## config.mk

```make
export PLATFORM = asap7
export DESIGN_NAME = fifo_pin_master_flat
export DESIGN_NICKNAME = d
export VERILOG_FILES = /design/src/rtl/fifo_pin_master_if.sv /design/src/rtl/fifo_pin_master.sv /design/src/flat_wrapper.sv
export SDC_FILE = /design/constraint.sdc
export NUM_CORES = 1
export LEC_CHECK = 0
export BUFFER_PORTS_ARGS = -buffer_cell BUFx4_ASAP7_75t_R
export CAP_MARGIN = 20
export CELL_PAD_IN_SITES_DETAIL_PLACEMENT = 1
export CELL_PAD_IN_SITES_GLOBAL_PLACEMENT = 2
export CORE_MARGIN = 3
export CORE_UTILIZATION = 31
export CORNER = BC
export CTS_CLUSTER_DIAMETER = 30
export DETAILED_ROUTE_END_ITERATION = 16
export MAX_ROUTING_LAYER = M5
export PLACE_DENSITY_LB_ADDON = 0.12
export SYNTH_ARGS = -nofsm -noshare
export SYNTH_HDL_FRONTEND = slang
export SYNTH_SLANG_ARGS = --single-unit
```

## constraint.sdc

```tcl
# times in ps, capacitances in fF
create_clock -name clk -period 160 [get_ports clk]
set_input_delay 48 -clock clk [delete_from_list [all_inputs] [get_ports clk]]
set_output_delay 48 -clock clk [all_outputs]
set_load 0.5 [all_outputs]
```

## src/rtl/fifo_pin_master_if.sv

```systemverilog
// rtl/fifo_pin_master_if.sv - push/pop handshake bundle between fifo_pin_master and its user
interface fifo_pin_master_if;
  logic [5:0] s_data;
  logic       s_valid;
  logic       s_ready;
  logic [5:0] m_data;
  logic       m_valid;
  logic       m_ready;

  modport master (
    input  s_data, s_valid, m_ready,
    output s_ready, m_data, m_valid
  );

  modport slave (
    output s_data, s_valid, m_ready,
    input  s_ready, m_data, m_valid
  );
endinterface

```

## src/rtl/fifo_pin_master.sv

```systemverilog
// rtl/fifo_pin_master.sv - pin-level master driving an external registered FIFO device
// Optional occupancy counter output enabled by FIFO_PIN_MASTER_LEVEL_EN.
module fifo_pin_master #(
  parameter int RESET_CYCLES = 4
) (
  input  logic              clk,
  input  logic              reset_n,
  fifo_pin_master_if.master bus,
  input  logic              flush,
  output logic [7:0]        pin_out,
  input  logic [7:0]        pin_in,
`ifdef FIFO_PIN_MASTER_LEVEL_EN
  output logic [6:0]        level,
`endif
  output logic              busy
);
  localparam int CW = (RESET_CYCLES > 1) ? $clog2(RESET_CYCLES) : 1;
  localparam logic [CW-1:0] RST_LAST = CW'(RESET_CYCLES - 1);

  typedef enum logic [1:0] {ST_RST, ST_IDLE, ST_WRITE, ST_POP} state_t;
  typedef enum logic [1:0] {OP_NONE, OP_WRITE, OP_POP} op_t;

  state_t        state;
  state_t        next_state;
  op_t           last_op;
  logic          phase;
  logic [6:0]    pins_hi;
  logic [6:0]    next_pins;
  logic [CW-1:0] rst_cnt;
  logic          samp_ready;
  logic          samp_empty_n;
  logic          samp_pop;
  logic          pend_pop;
  logic          m_valid_r;
  logic [5:0]    m_data_r;
  logic          write_elig;
  logic          pop_grant;
  logic          pop_first;
  logic          s_ready_c;
  logic          write_take;
  logic          pop_take;
  logic          mv_rise;

  // Decisions are only taken in phase B, using the sample registered on entry to it.
  assign write_elig = phase && samp_ready && (state == ST_IDLE || state == ST_POP);
  assign pop_grant  = phase && pend_pop && (state == ST_IDLE || state == ST_WRITE);
  assign pop_first  = pop_grant && (last_op != OP_POP);
  assign s_ready_c  = write_elig && !pop_first && !flush;
  assign write_take = s_ready_c && bus.s_valid;
  assign pop_take   = pop_grant && !flush && !write_take;

  // Head is trusted only after two clean samples, neither taken during a POP cycle.
  assign mv_rise = pin_in[1] && samp_empty_n && !samp_pop && !m_valid_r && !pend_pop &&
                   (state != ST_POP) && (state != ST_RST);

  always_comb begin
    next_state = ST_IDLE;
    if (flush)
      next_state = ST_RST;
    else if (state == ST_RST)
      next_state = (rst_cnt == RST_LAST) ? ST_IDLE : ST_RST;
    else if (write_take)
      next_state = ST_WRITE;
    else if (pop_take)
      next_state = ST_POP;
  end

  always_comb begin
    next_pins = 7'b000_0000;
    case (next_state)
      ST_WRITE: next_pins = {bus.s_data, 1'b1};
      ST_POP:   next_pins = 7'b000_0110;
      ST_IDLE:  next_pins = 7'b000_0010;
      default:  next_pins = 7'b000_0000;
    endcase
  end

  always_ff @(posedge clk or negedge reset_n) begin
    if (!reset_n) begin
      state        <= ST_RST;
      last_op      <= OP_NONE;
      phase        <= 1'b0;
      pins_hi      <= '0;
      rst_cnt      <= '0;
      samp_ready   <= 1'b0;
      samp_empty_n <= 1'b0;
      samp_pop     <= 1'b0;
      pend_pop     <= 1'b0;
      m_valid_r    <= 1'b0;
      m_data_r     <= '0;
    end else begin
      phase <= ~phase;
      if (m_valid_r && bus.m_ready) begin
        m_valid_r <= 1'b0;
        pend_pop  <= 1'b1;
      end
      if (!phase) begin
        samp_ready   <= pin_in[0];
        samp_empty_n <= pin_in[1] && (state != ST_RST);
        samp_pop     <= (state == ST_POP);
        if (mv_rise) begin
          m_valid_r <= 1'b1;
          m_data_r  <= pin_in[7:2];
        end
      end else begin
        state   <= next_state;
        pins_hi <= next_pins;
        if (next_state != ST_RST || flush || state != ST_RST)
          rst_cnt <= '0;
        else
          rst_cnt <= rst_cnt + 1'b1;
        case (next_state)
          ST_WRITE: last_op <= OP_WRITE;
          ST_POP:   last_op <= OP_POP;
          ST_RST:   last_op <= OP_NONE;
          default:  last_op <= last_op;
        endcase
        if (pop_take)
          pend_pop <= 1'b0;
        if (flush) begin
          pend_pop  <= 1'b0;
          m_valid_r <= 1'b0;
        end
      end
    end
  end

`ifdef FIFO_PIN_MASTER_LEVEL_EN
  always_ff @(posedge clk or negedge reset_n) begin
    if (!reset_n)
      level <= '0;
    else if (state == ST_RST || (phase && flush))
      level <= '0;
    else if (phase && next_state == ST_WRITE && level != 7'd127)
      level <= level + 7'd1;
    else if (phase && next_state == ST_POP && level != 7'd0)
      level <= level - 7'd1;
  end
`endif

  assign pin_out     = {pins_hi, phase};
  assign busy        = (state == ST_RST);
  assign bus.s_ready = s_ready_c;
  assign bus.m_valid = m_valid_r;
  assign bus.m_data  = m_data_r;
endmodule

```

## src/flat_wrapper.sv

```systemverilog
// flat-port wrapper written by rule: the top's interface ports become plain ports
module fifo_pin_master_flat 
#(
  parameter int RESET_CYCLES = 4
)
  (clk, reset_n, flush, pin_out, pin_in, busy, bus_s_data, bus_s_valid, bus_m_ready, bus_s_ready, bus_m_data, bus_m_valid);
  fifo_pin_master_if bus_i ();
  input  logic clk;
  input  logic reset_n;
  input  logic flush;
  output logic [7:0] pin_out;
  input  logic [7:0] pin_in;
  output logic busy;
  input wire logic [$bits(bus_i.s_data)-1:0] bus_s_data;
  input wire logic [$bits(bus_i.s_valid)-1:0] bus_s_valid;
  input wire logic [$bits(bus_i.m_ready)-1:0] bus_m_ready;
  output wire logic [$bits(bus_i.s_ready)-1:0] bus_s_ready;
  output wire logic [$bits(bus_i.m_data)-1:0] bus_m_data;
  output wire logic [$bits(bus_i.m_valid)-1:0] bus_m_valid;
  assign bus_i.s_data = bus_s_data;
  assign bus_i.s_valid = bus_s_valid;
  assign bus_i.m_ready = bus_m_ready;
  assign bus_s_ready = bus_i.s_ready;
  assign bus_m_data = bus_i.m_data;
  assign bus_m_valid = bus_i.m_valid;
  fifo_pin_master #(.RESET_CYCLES(RESET_CYCLES)) u_core (.clk(clk), .reset_n(reset_n), .bus(bus_i), .flush(flush), .pin_out(pin_out), .pin_in(pin_in), .busy(busy));
endmodule
```

==> metrics, run 1 <==
Crit Path Max Fanout=4; total iterations of the first detailed-routing run=3; Critical Path RT=around 110 ps; Worst-Margin Slew=roughly 49 ps; CTS Buf Count=3; WP buf/inv=1; Max Fclk=roughly 4800 MHz; CP peak stage delay=58 ps; vias per cell=roughly 5.4; standard-cell rows=26; Clock transition at path regs=31 ps; die width=between 10 and 15 um; PortBufs=35; Max Cap Viol=0; CP startpoint kind=register; Peak VDD IR=approximately 0.0048 V; routed length per instance=between 1.5 and 2 um; remaining global-route overflow=0; clk buf depth=2; pin count of the biggest net entering global routing=26; Setup Skew=3.04 ps; critical path capture point type=primary output; Ys Warns=1; Antenna Nets Post-Route=0; Top Ports=36; final hold violation count=0; RSZ-0062 raised after global routing=yes; placed instance count=approximately 240; status=finished with violations; Synth Area per Inst=between 0.1 and 0.15 um2; placed inst area=about 25 um2; crit path time final=209 ps; Hold Crit Class=in -> async; pwr dens=about 19000 nW/um2; DP Wirelength=378 um; Slew Limit Fails=0; area leader, netlist=DFFASRHQNx1; first-pass GRT wire length=778 um; count of different cell masters after synthesis=26; top cells by area, synth=DFFASRHQNx1, AO21x1, INVx1; worst skew pair latency=37 ps; failing checks=setup timing; Cells after Synth=116; Global Route Usage Sum=0.0436; Design Area, Final=~28 um2; die area=181 um2; DRT iter0 DRCs=30; Ant. Diodes=0; die height=around 13 um; routability congestion estimate=approximately 0.55; master of the slowest instance on the critical path=DFFASRHQNx1; Netlist Area Pre-Place=17.3 um2; share of cells above drive strength 1=0.461; #FFs+latches synth=25; # setup viols final=22; critical path arrival=between 150 and 200 ps; post-route setup slack=-48.8 ps; vias in the first global route=1466; Root Driver=BUFx2; Leak=around 19 nW; DRC viols=0; kind of critical path=reg -> out; # nets final=about 240; part of the Yosys area used for sequential elements=0.548; r2r startpoint=u_core.state[0]; area grow syn2layout=63.7%; CTS tree=built; htree depth=1; Placeable Area=roughly 52 um2; setup_tns=-471 ps; crit-path cells=OR4x1, AOI21x1, BUFx4f; Crit path max-delay family=flip-flops; Slew HR=0.846; Via Count=1459; pre-CTS WS=-26.5 ps; period utilization=1.30; Post-Route Utilization=0.545; WL final=493 um; fin cells=269; clock sink count=25; CTS Hold Bufs=0; Initial Util=0.333; Critical Path Start=u_core.state[0]; Synth top area share=0.548
[cells in the final DEF, fill, tap and decap left out, drive strengths merged]
cell type	count
BUF	81
DFFASRHQN	25
TIEHI	25
INV	23
AO21	12
NOR2	7
AND2	7
OR3	5
AO32	4
NAND2	4
AOI21	3
OA211	3
AND4	3
OR4	2
OAI21	2
OA21	2
OAI22	2
XNOR2	1
OR5	1
AOI211	1
OR2	1
AO221	1
AOI22	1
AND3	1
[what timing repair did]
action                     in CTS  in global routing
setup endpoints to repair      20                 35
cloned                          0                  0
pin swaps                      12                 13
resized for setup              23                 18
setup buffers                  16                 12
[cell type report]
cell class | instances | area [um2]
tie | 25 | 1.09
timing repair buffer | 77 | 8.15
sequential | 25 | 9.48
clock buffer | 4 | 0.452
inverter | 23 | 1.11
multi-input combinational | 63 | 6.53
fill | 363 | 23.6
tap | 52 | 1.52
[layer usage]
layer	track usage	vias to the layer above	routed length [um]
M1	-	562	-
M2	0.0707	812	186
M3	0.0647	62	229
M4	0.0166	23	48
M5	0.0113	0	28
M6	-	0	0
M7	-	-	0
[power by group]
group,internal (mW),switching [mW]
Combinational,0.131,0.0755
Sequential,0.178,0.0136
Clock,0.0683,0.0722
Total,0.378,0.161
[synth_stat cells]
master and count:
OAI21x1 2, BUFx6f 1, OR2x2 1, OAI22x1 2, AO32x1 4, OR3x1 5, NOR2x1 7, OR5x1 1
OA21x2 2, AOI21x1 3, NAND2x1 4, AO21x1 12, INVx2 1, XNOR2x1 1, AND3x1 1, TIEHIx1 1
OR4x1 2, AND4x1 3, AO221x1 1, AOI211x1 1, BUFx2 3, INVx1 22, DFFASRHQNx1 25, AOI22x1 1
AND2x2 7, OA211x2 3
[worst paths after layout]
check,end,slack [ps],depth (start not counted)
worst max-delay path,bus_s_ready,-49,3
worst min-delay path,u_core.bus.m_data[3],13,1
worst max register to register,u_core.bus.m_data[0],-29,5
worst min register to register,u_core.samp_pop,39,1
max in group asynchronous,u_core.pend_pop,131,1
min in group clk,u_core.bus.m_data[1],25,2
[logic make-up (layout without fill, tap and decap cells)]
group / after synthesis / count (layout) / share of synthesized area
buffers and inverters: 27 / 104 / 0.0800
AND/OR/NAND/NOR: 31 / 31 / 0.163
XOR/XNOR: 1 / 1 / 0.0101
AO/OA/AOI/OAI: 31 / 31 / 0.197
flip-flops: 25 / 25 / 0.548
other: 1 / 25 / 0.00253
[state kept, by name, summed over array words and instances, names as in the netlist]
signal	flops
u_core.samp_ready	1
u_core.last_op	2
u_core.pins_hi	7
u_core.pend_pop	1
u_core.bus.m_data	6
u_core.state	2
u_core.bus.m_valid	1
u_core.samp_pop	1
u_core.rst_cnt	2
u_core.phase	1
u_core.samp_empty_n	1
[through the flow]
step,total power [mW],hold WS [ps]
after floorplan,0.281,31.1
after global placement,0.343,37.5
after detailed placement,0.345,37.9
after CTS,0.525,13.9
after global routing,0.559,12.0
final,0.539,13.0
(Power assumes the default switching activity.)
==> run 2: changes to the inputs <==
CORE_ASPECT_RATIO = 1.4   (was default)
SKIP_LAST_GASP = 1   (was default)
==> run 2 against run 1 <==
Against the previous run:
- the flow still finishes with violations (setup timing)
- non-clock buffer count rose by 4
- total power fell by 3.8%
- fmax fell by 1.2%
- final area rose by 1.5%
- largest cell class unchanged
- highest routed layer unchanged
- first-iteration DRC count fell by 73%
- critical endpoint unchanged
- wire length rose by 3.2%
==> metrics, run 2 (synthesis gave the netlist of run 1 again) <==
status=finished with violations; failing checks=setup timing; pre-CTS WS=-20.7 ps (+5.83 ps); post-route setup slack=-51.3 ps (-2.52 ps); pwr dens=18000 nW/um2 (-5.2%); Max Fclk=4730 MHz (-1.2%); total iterations of the first detailed-routing run=2 (-1); pin count of the biggest net entering global routing=26 (unchanged); R2R Setup Slk=-33 ps (-5 ps); first-pass GRT wire length=782 um (+0.51%); Crit path max-delay family=flip-flops; Critical Path RT=112 ps (about the same); Clock transition at path regs=31 ps (about the same); standard-cell rows=31 (+19%); Max Cap Viol=0 (unchanged); share of cells above drive strength 1=0.466 (+0.00523); Placeable Area=52.4 um2 (+0.95%); Root Driver=BUFx2; remaining global-route overflow=0 (unchanged); routability congestion estimate=0.512 (-6.9%); Antenna Nets Post-Route=0 (unchanged); DP Wirelength=392 um (+3.8%); WL final=509 um (+3.2%); largest register by flop count=u_core.pins_hi; vias per cell=5.14 (-5.1%); DRC viols=0 (unchanged); Global Route Usage Sum=0.0431 (-0.000561); CTS Hold Bufs=0 (unchanged); Slew HR=0.838 (-0.00755); critical path arrival=163 ps (+3 ps); CTS Buf Count=3 (unchanged); period utilization=1.32 (+0.0157); worst hold margin=13.5 ps (+0.545 ps); Initial Util=0.330 (-0.00315); CTS tree=built; clock sink count=25 (unchanged); die width=12.3 um (-8.6%); PortBufs=35 (unchanged); r2r startpoint=u_core.state[0]; max reg flops=7 (unchanged); Post-Route Utilization=0.548 (+0.00291); # setup viols final=20 (-9.1%); Leak=18.5 nW (-1.8%); FF-to-FF path depth=8 (+3); htree depth=1 (unchanged); RSZ-0062 raised after global routing=yes; Crit Path Max Fanout=2 (-2); crit path to=bus_s_ready; master of the slowest instance on the critical path=DFFASRHQNx1; worst skew pair latency=37 ps (about the same); WP depth=4 (+1); Slew Limit Fails=0 (unchanged); placed inst area=25.2 um2 (+1.3%); die area=183 um2 (+0.70%); Setup Skew=3.58 ps (+0.541 ps); CP peak stage delay=48 ps (-10 ps); Via Count=1456 (-0.21%); commonest non-fill, non-tap cell in the layout=BUFx3; Critical Path Start=u_core.state[0]; CP startpoint kind=register; final hold violation count=0 (unchanged); Top Ports=36 (unchanged); kind of critical path=reg -> out; Peak VDD IR=0.00380 V (-20%); Design Area, Final=28.8 um2 (+1.5%); Worst-Margin Slew=51.9 ps (+2.42 ps); critical path capture point type=primary output; area grow syn2layout=66.1%; FF-to-FF End=u_core.last_op[1]; crit-path cells=BUFx3, OR4x1, AOI21x1, BUFx4f; die height=14.8 um (+10%); vias in the first global route=1538 (+4.9%); # nets final=241 (+1.7%); WP buf/inv=2 (+1); Hold Crit Class=in -> async; crit path time final=211 ps (+2.52 ps); commonest cells after routing, fill and taps aside=BUFx3, DFFASRHQNx1, TIEHIx1; DRT iter0 DRCs=8 (-73%); clk buf depth=2 (unchanged); Ant. Diodes=0 (unchanged); routed length per instance=1.80 um (-1.9%)
==> run 2: through the flow <==
stage                     setup TNS, ps  total power [mW]  std cells
final                              -498             0.518        283
after detailed placement           -103             0.346        254
after CTS                          -461             0.500        273
after global routing               -607             0.537        283
after global placement            -87.5             0.343        254
after floorplan                   -57.8             0.281        140
==> run 2: cell type report <==
class | count | area [um2]
Sequential cell | 25 | 9.48
Fill cell | 417 | 23.7
Clock buffer | 4 | 0.292
Tie cell | 25 | 1.09
Multi-Input combinational cell | 63 | 6.81
Inverter | 23 | 1.06
Timing Repair Buffer | 81 | 8.21
Tap cell | 62 | 1.81
==> run 2: repair_timing <==
action / in CTS / in global routing
resized for setup: 20 / 20
pin swaps: 10 / 7
gates cloned: 0 / 0
setup endpoints to repair: 23 / 38
setup buffers: 15 / 13
==> run 2: routing by layer <==
metal  routed length (um)  GRT usage  vias up
M6                      0          -        0
M3                    271     0.0731       54
M4                     39     0.0138       22
M5                     28     0.0137        0
M7                      0          -        -
M1                      -          -      570
M2                    169     0.0590      810
==> run 2: how the worst min path moves through the flow <==
stage                     depth (start not counted)                 from                    to  slack (ps)
after floorplan                                   0              reset_n  u_core.bus.m_data[0]          31
after global placement                            1  u_core.samp_empty_n   u_core.samp_empty_n          38
after detailed placement                          1      u_core.samp_pop       u_core.samp_pop          38
after CTS                                         1              reset_n  u_core.bus.m_data[3]          15
after global routing                              1              reset_n     u_core.pins_hi[6]          11
final                                             1              reset_n     u_core.pins_hi[6]          13
==> run 2: report_power, final <==
part / internal, mW / total (mW) / switching (mW) / leakage, nW
logic: 0.142 / 0.222 / 0.0808 / 15.8
clock network: 0.0337 / 0.105 / 0.0712 / 0.174
registers: 0.178 / 0.191 / 0.0125 / 2.60
total: 0.354 / 0.518 / 0.165 / 18.5
==> run 2: worst register-to-register path: stages, from the launching register on <==
cell	delay [ps]
DFFASRHQNx1	48
BUFx3	17
BUFx3	13
BUFx6f	12
BUFx6f	11
OA211x2	26
OR3x1	20
OA211x2	26
NOR2x1	8
==> run 3: changes to the inputs <==
CORE_UTILIZATION = 34   (was 31)
SLEW_MARGIN = 15   (was default)
clock period = 225 ps   (was 160 ps; I/O delays follow)
==> run 3 against run 2 <==
Against the previous run:
- non-clock buffer count down 32
- the run still ends with setup timing unresolved
- sequential share of layout area up 5.0 points
- count of clock-buffer cells in the layout did not move
- clock power is 29% lower
- highest routed layer unchanged
- critical path type unchanged
- utilization decreased by 3.5 points
- largest cell class unchanged
- setup slack better by 50 ps
- critical path depth is 1 lower
- via count fell by 11%
- sequential power decreased by 28%
==> metrics, run 3 (synthesis gave the netlist of run 1 again) <==
post-route setup slack=-1.62 ps (+49.7 ps); pin count of the biggest net entering global routing=26 (unchanged); r2r startpoint=u_core.state[0]; first-pass GRT wire length=720 um (-7.9%); Critical Path RT=158 ps (+45 ps); sw frac=0.326 (+0.00824); crit path time final=about 230 ps; CTS tree=built; area grow syn2layout=44.1%; Slew Limit Fails=0 (unchanged); PortBufs=35 (unchanged); setup_tns=-1.62 ps (+496 ps); Clock transition at path regs=30 ps (-2 ps); kind of critical path=reg -> out; WL final=457 um (-10%); master of the slowest instance on the critical path=DFFASRHQNx1; period utilization=1.01; R2R Setup Slk=32 ps (+65 ps); clock sink count=25 (unchanged); Placeable Area=48.6 um2 (-7.4%); commonest cells after routing, fill and taps aside=BUFx4, DFFASRHQNx1, TIEHIx1; Hold Crit Class=in -> async; worst hold margin=32.5 ps (+19.0 ps); clk buf depth=2 (unchanged); Max Cap Viol=0 (unchanged); CTS Buf Count=3 (unchanged); failing checks=setup timing; Leak=13.0 nW (-30%); crit-path cells=OR4x1, AOI21x1, BUFx4f; critical path capture point type=primary output; Internal Power=0.215 mW (-39%); Root Driver=BUFx2; die area=174 um2 (-4.9%); die height=14.4 um (-2.7%); status=finished with violations; DRT iter0 DRCs=35 (+27); Initial Util=0.356 (+0.0264); sequential share of power=0.431 (+0.063); # setup viols final=1 (-95%); RSZ-0062 raised after global routing=yes; largest register by flop count=u_core.pins_hi; vias in the first global route=1371 (-11%); # nets final=209 (-13%); CTS Hold Bufs=0 (unchanged); final hold violation count=0 (unchanged); total iterations of the first detailed-routing run=3 (+1); Crit Path Max Fanout=4 (+2); Clock power frac=0.233 (+0.031); routed length per instance=1.84 um (+2.0%); pwr dens=12800 nW/um2 (-29%); commonest non-fill, non-tap cell in the layout=BUFx4; routability congestion estimate=0.517 (+0.94%); Ant. Diodes=0 (unchanged); Worst-Margin Slew=56.2 ps (+4.30 ps); vias per cell=5.21 (+1.3%); CP peak stage delay=57 ps (+9 ps); Via Count=1298 (-11%); DRC viols=0 (unchanged); Peak VDD IR=0.00282 V (-26%); placed inst area=23.9 um2 (-5.3%); die width=12.0 um (-2.3%); share of cells above drive strength 1=0.354 (-0.112); remaining global-route overflow=0 (unchanged); critical path arrival=159 ps (-4 ps); worst skew pair latency=37 ps (about the same); Design Area, Final=24.9 um2 (-13%); Top Ports=36 (unchanged); power after layout=0.319 mW (-38%); CP startpoint kind=register; sw power=0.104 mW (-37%); Antenna Nets Post-Route=0 (unchanged); FF-to-FF End=u_core.bus.m_data[3]; Setup Skew=3.64 ps (+0.0584 ps); max reg flops=7 (unchanged); htree depth=1 (unchanged); Max Fclk=between 4000 and 5000 MHz; DP Wirelength=356 um (-9.2%); FF-to-FF path depth=5 (-3); Global Route Usage Sum=0.0421 (-0.000987); Slew HR=0.825 (-0.0135); Comb pwr share=0.336 (-0.093); standard-cell rows=30 (-3.2%)
run 3: changes by cell type in the layout (fill, tap and decap cells not counted), sizes merged:
cell	previous run	this run
BUF	85	53
run 3: how the worst max path moves through the flow:
stage / from / to / slack, ps / cells past startpoint
after floorplan: u_core.phase / pin_out[0] / 37 / 3
after global placement: flush / bus_s_ready / 0.2 / 4
after detailed placement: flush / bus_s_ready / -1 / 4
after CTS: u_core.state[0] / bus_s_ready / -3 / 3
after global routing: u_core.state[0] / bus_s_ready / -8 / 3
final: u_core.state[0] / bus_s_ready / -2 / 3
run 3: per-stage QoR:
stage                      util  worst slack, ps  cells
final                     0.514            -1.62    249
after global placement    0.492            0.230    237
after CTS                 0.509            -3.10    247
after detailed placement  0.492            -1.15    237
after floorplan               -             37.1    140
after global routing      0.514            -8.49    249
run 3: timing repair:
item | CTS | global route
gates cloned | 0 | 1
resized for setup | 1 | 1
hold endpoints to repair | 0 | 0
setup buffers | 6 | 1
pin swaps | 3 | 1
setup endpoints to repair | 2 | 2
run 3: cell type report:
| cell class | count | area, um2 |
|---|---|---|
| timing repair buffer | 49 | 4.86 |
| tie | 25 | 1.09 |
| inverter | 23 | 1.02 |
| sequential | 25 | 9.48 |
| clock buffer | 4 | 0.292 |
| tap | 60 | 1.75 |
| multi-input combinational | 63 | 6.46 |
| fill | 364 | 23.6 |
run 3: power by group through the flow:
stage | Combinational, mW | Sequential [mW] | Clock, mW
after floorplan | 0.0617 | 0.138 | 0
after global placement | 0.0969 | 0.141 | 0
after detailed placement | 0.0982 | 0.141 | 0
after CTS | 0.107 | 0.137 | 0.0763
after global routing | 0.114 | 0.138 | 0.0814
final | 0.107 | 0.137 | 0.0744
run 3: metal layers:
metal | GRT usage | vias up | routed length [um] | share of wire
M4 | 0.0130 | 24 | 32 | 0.070
M5 | 0.0161 | 0 | 33 | 0.072
M1 | - | 506 | - | -
M7 | - | - | 0 | 0
M3 | 0.0684 | 54 | 225 | 0.49
M6 | - | 0 | 0 | 0
M2 | 0.0595 | 714 | 166 | 0.36
run 3: critical path: cells and delay by family (launching register included):
kind                   cells  cell delay [ps]
AND/OR/NAND/NOR            1               35
buffers and inverters      1               15
flip-flops                 1               57
AO/OA/AOI/OAI              1               15
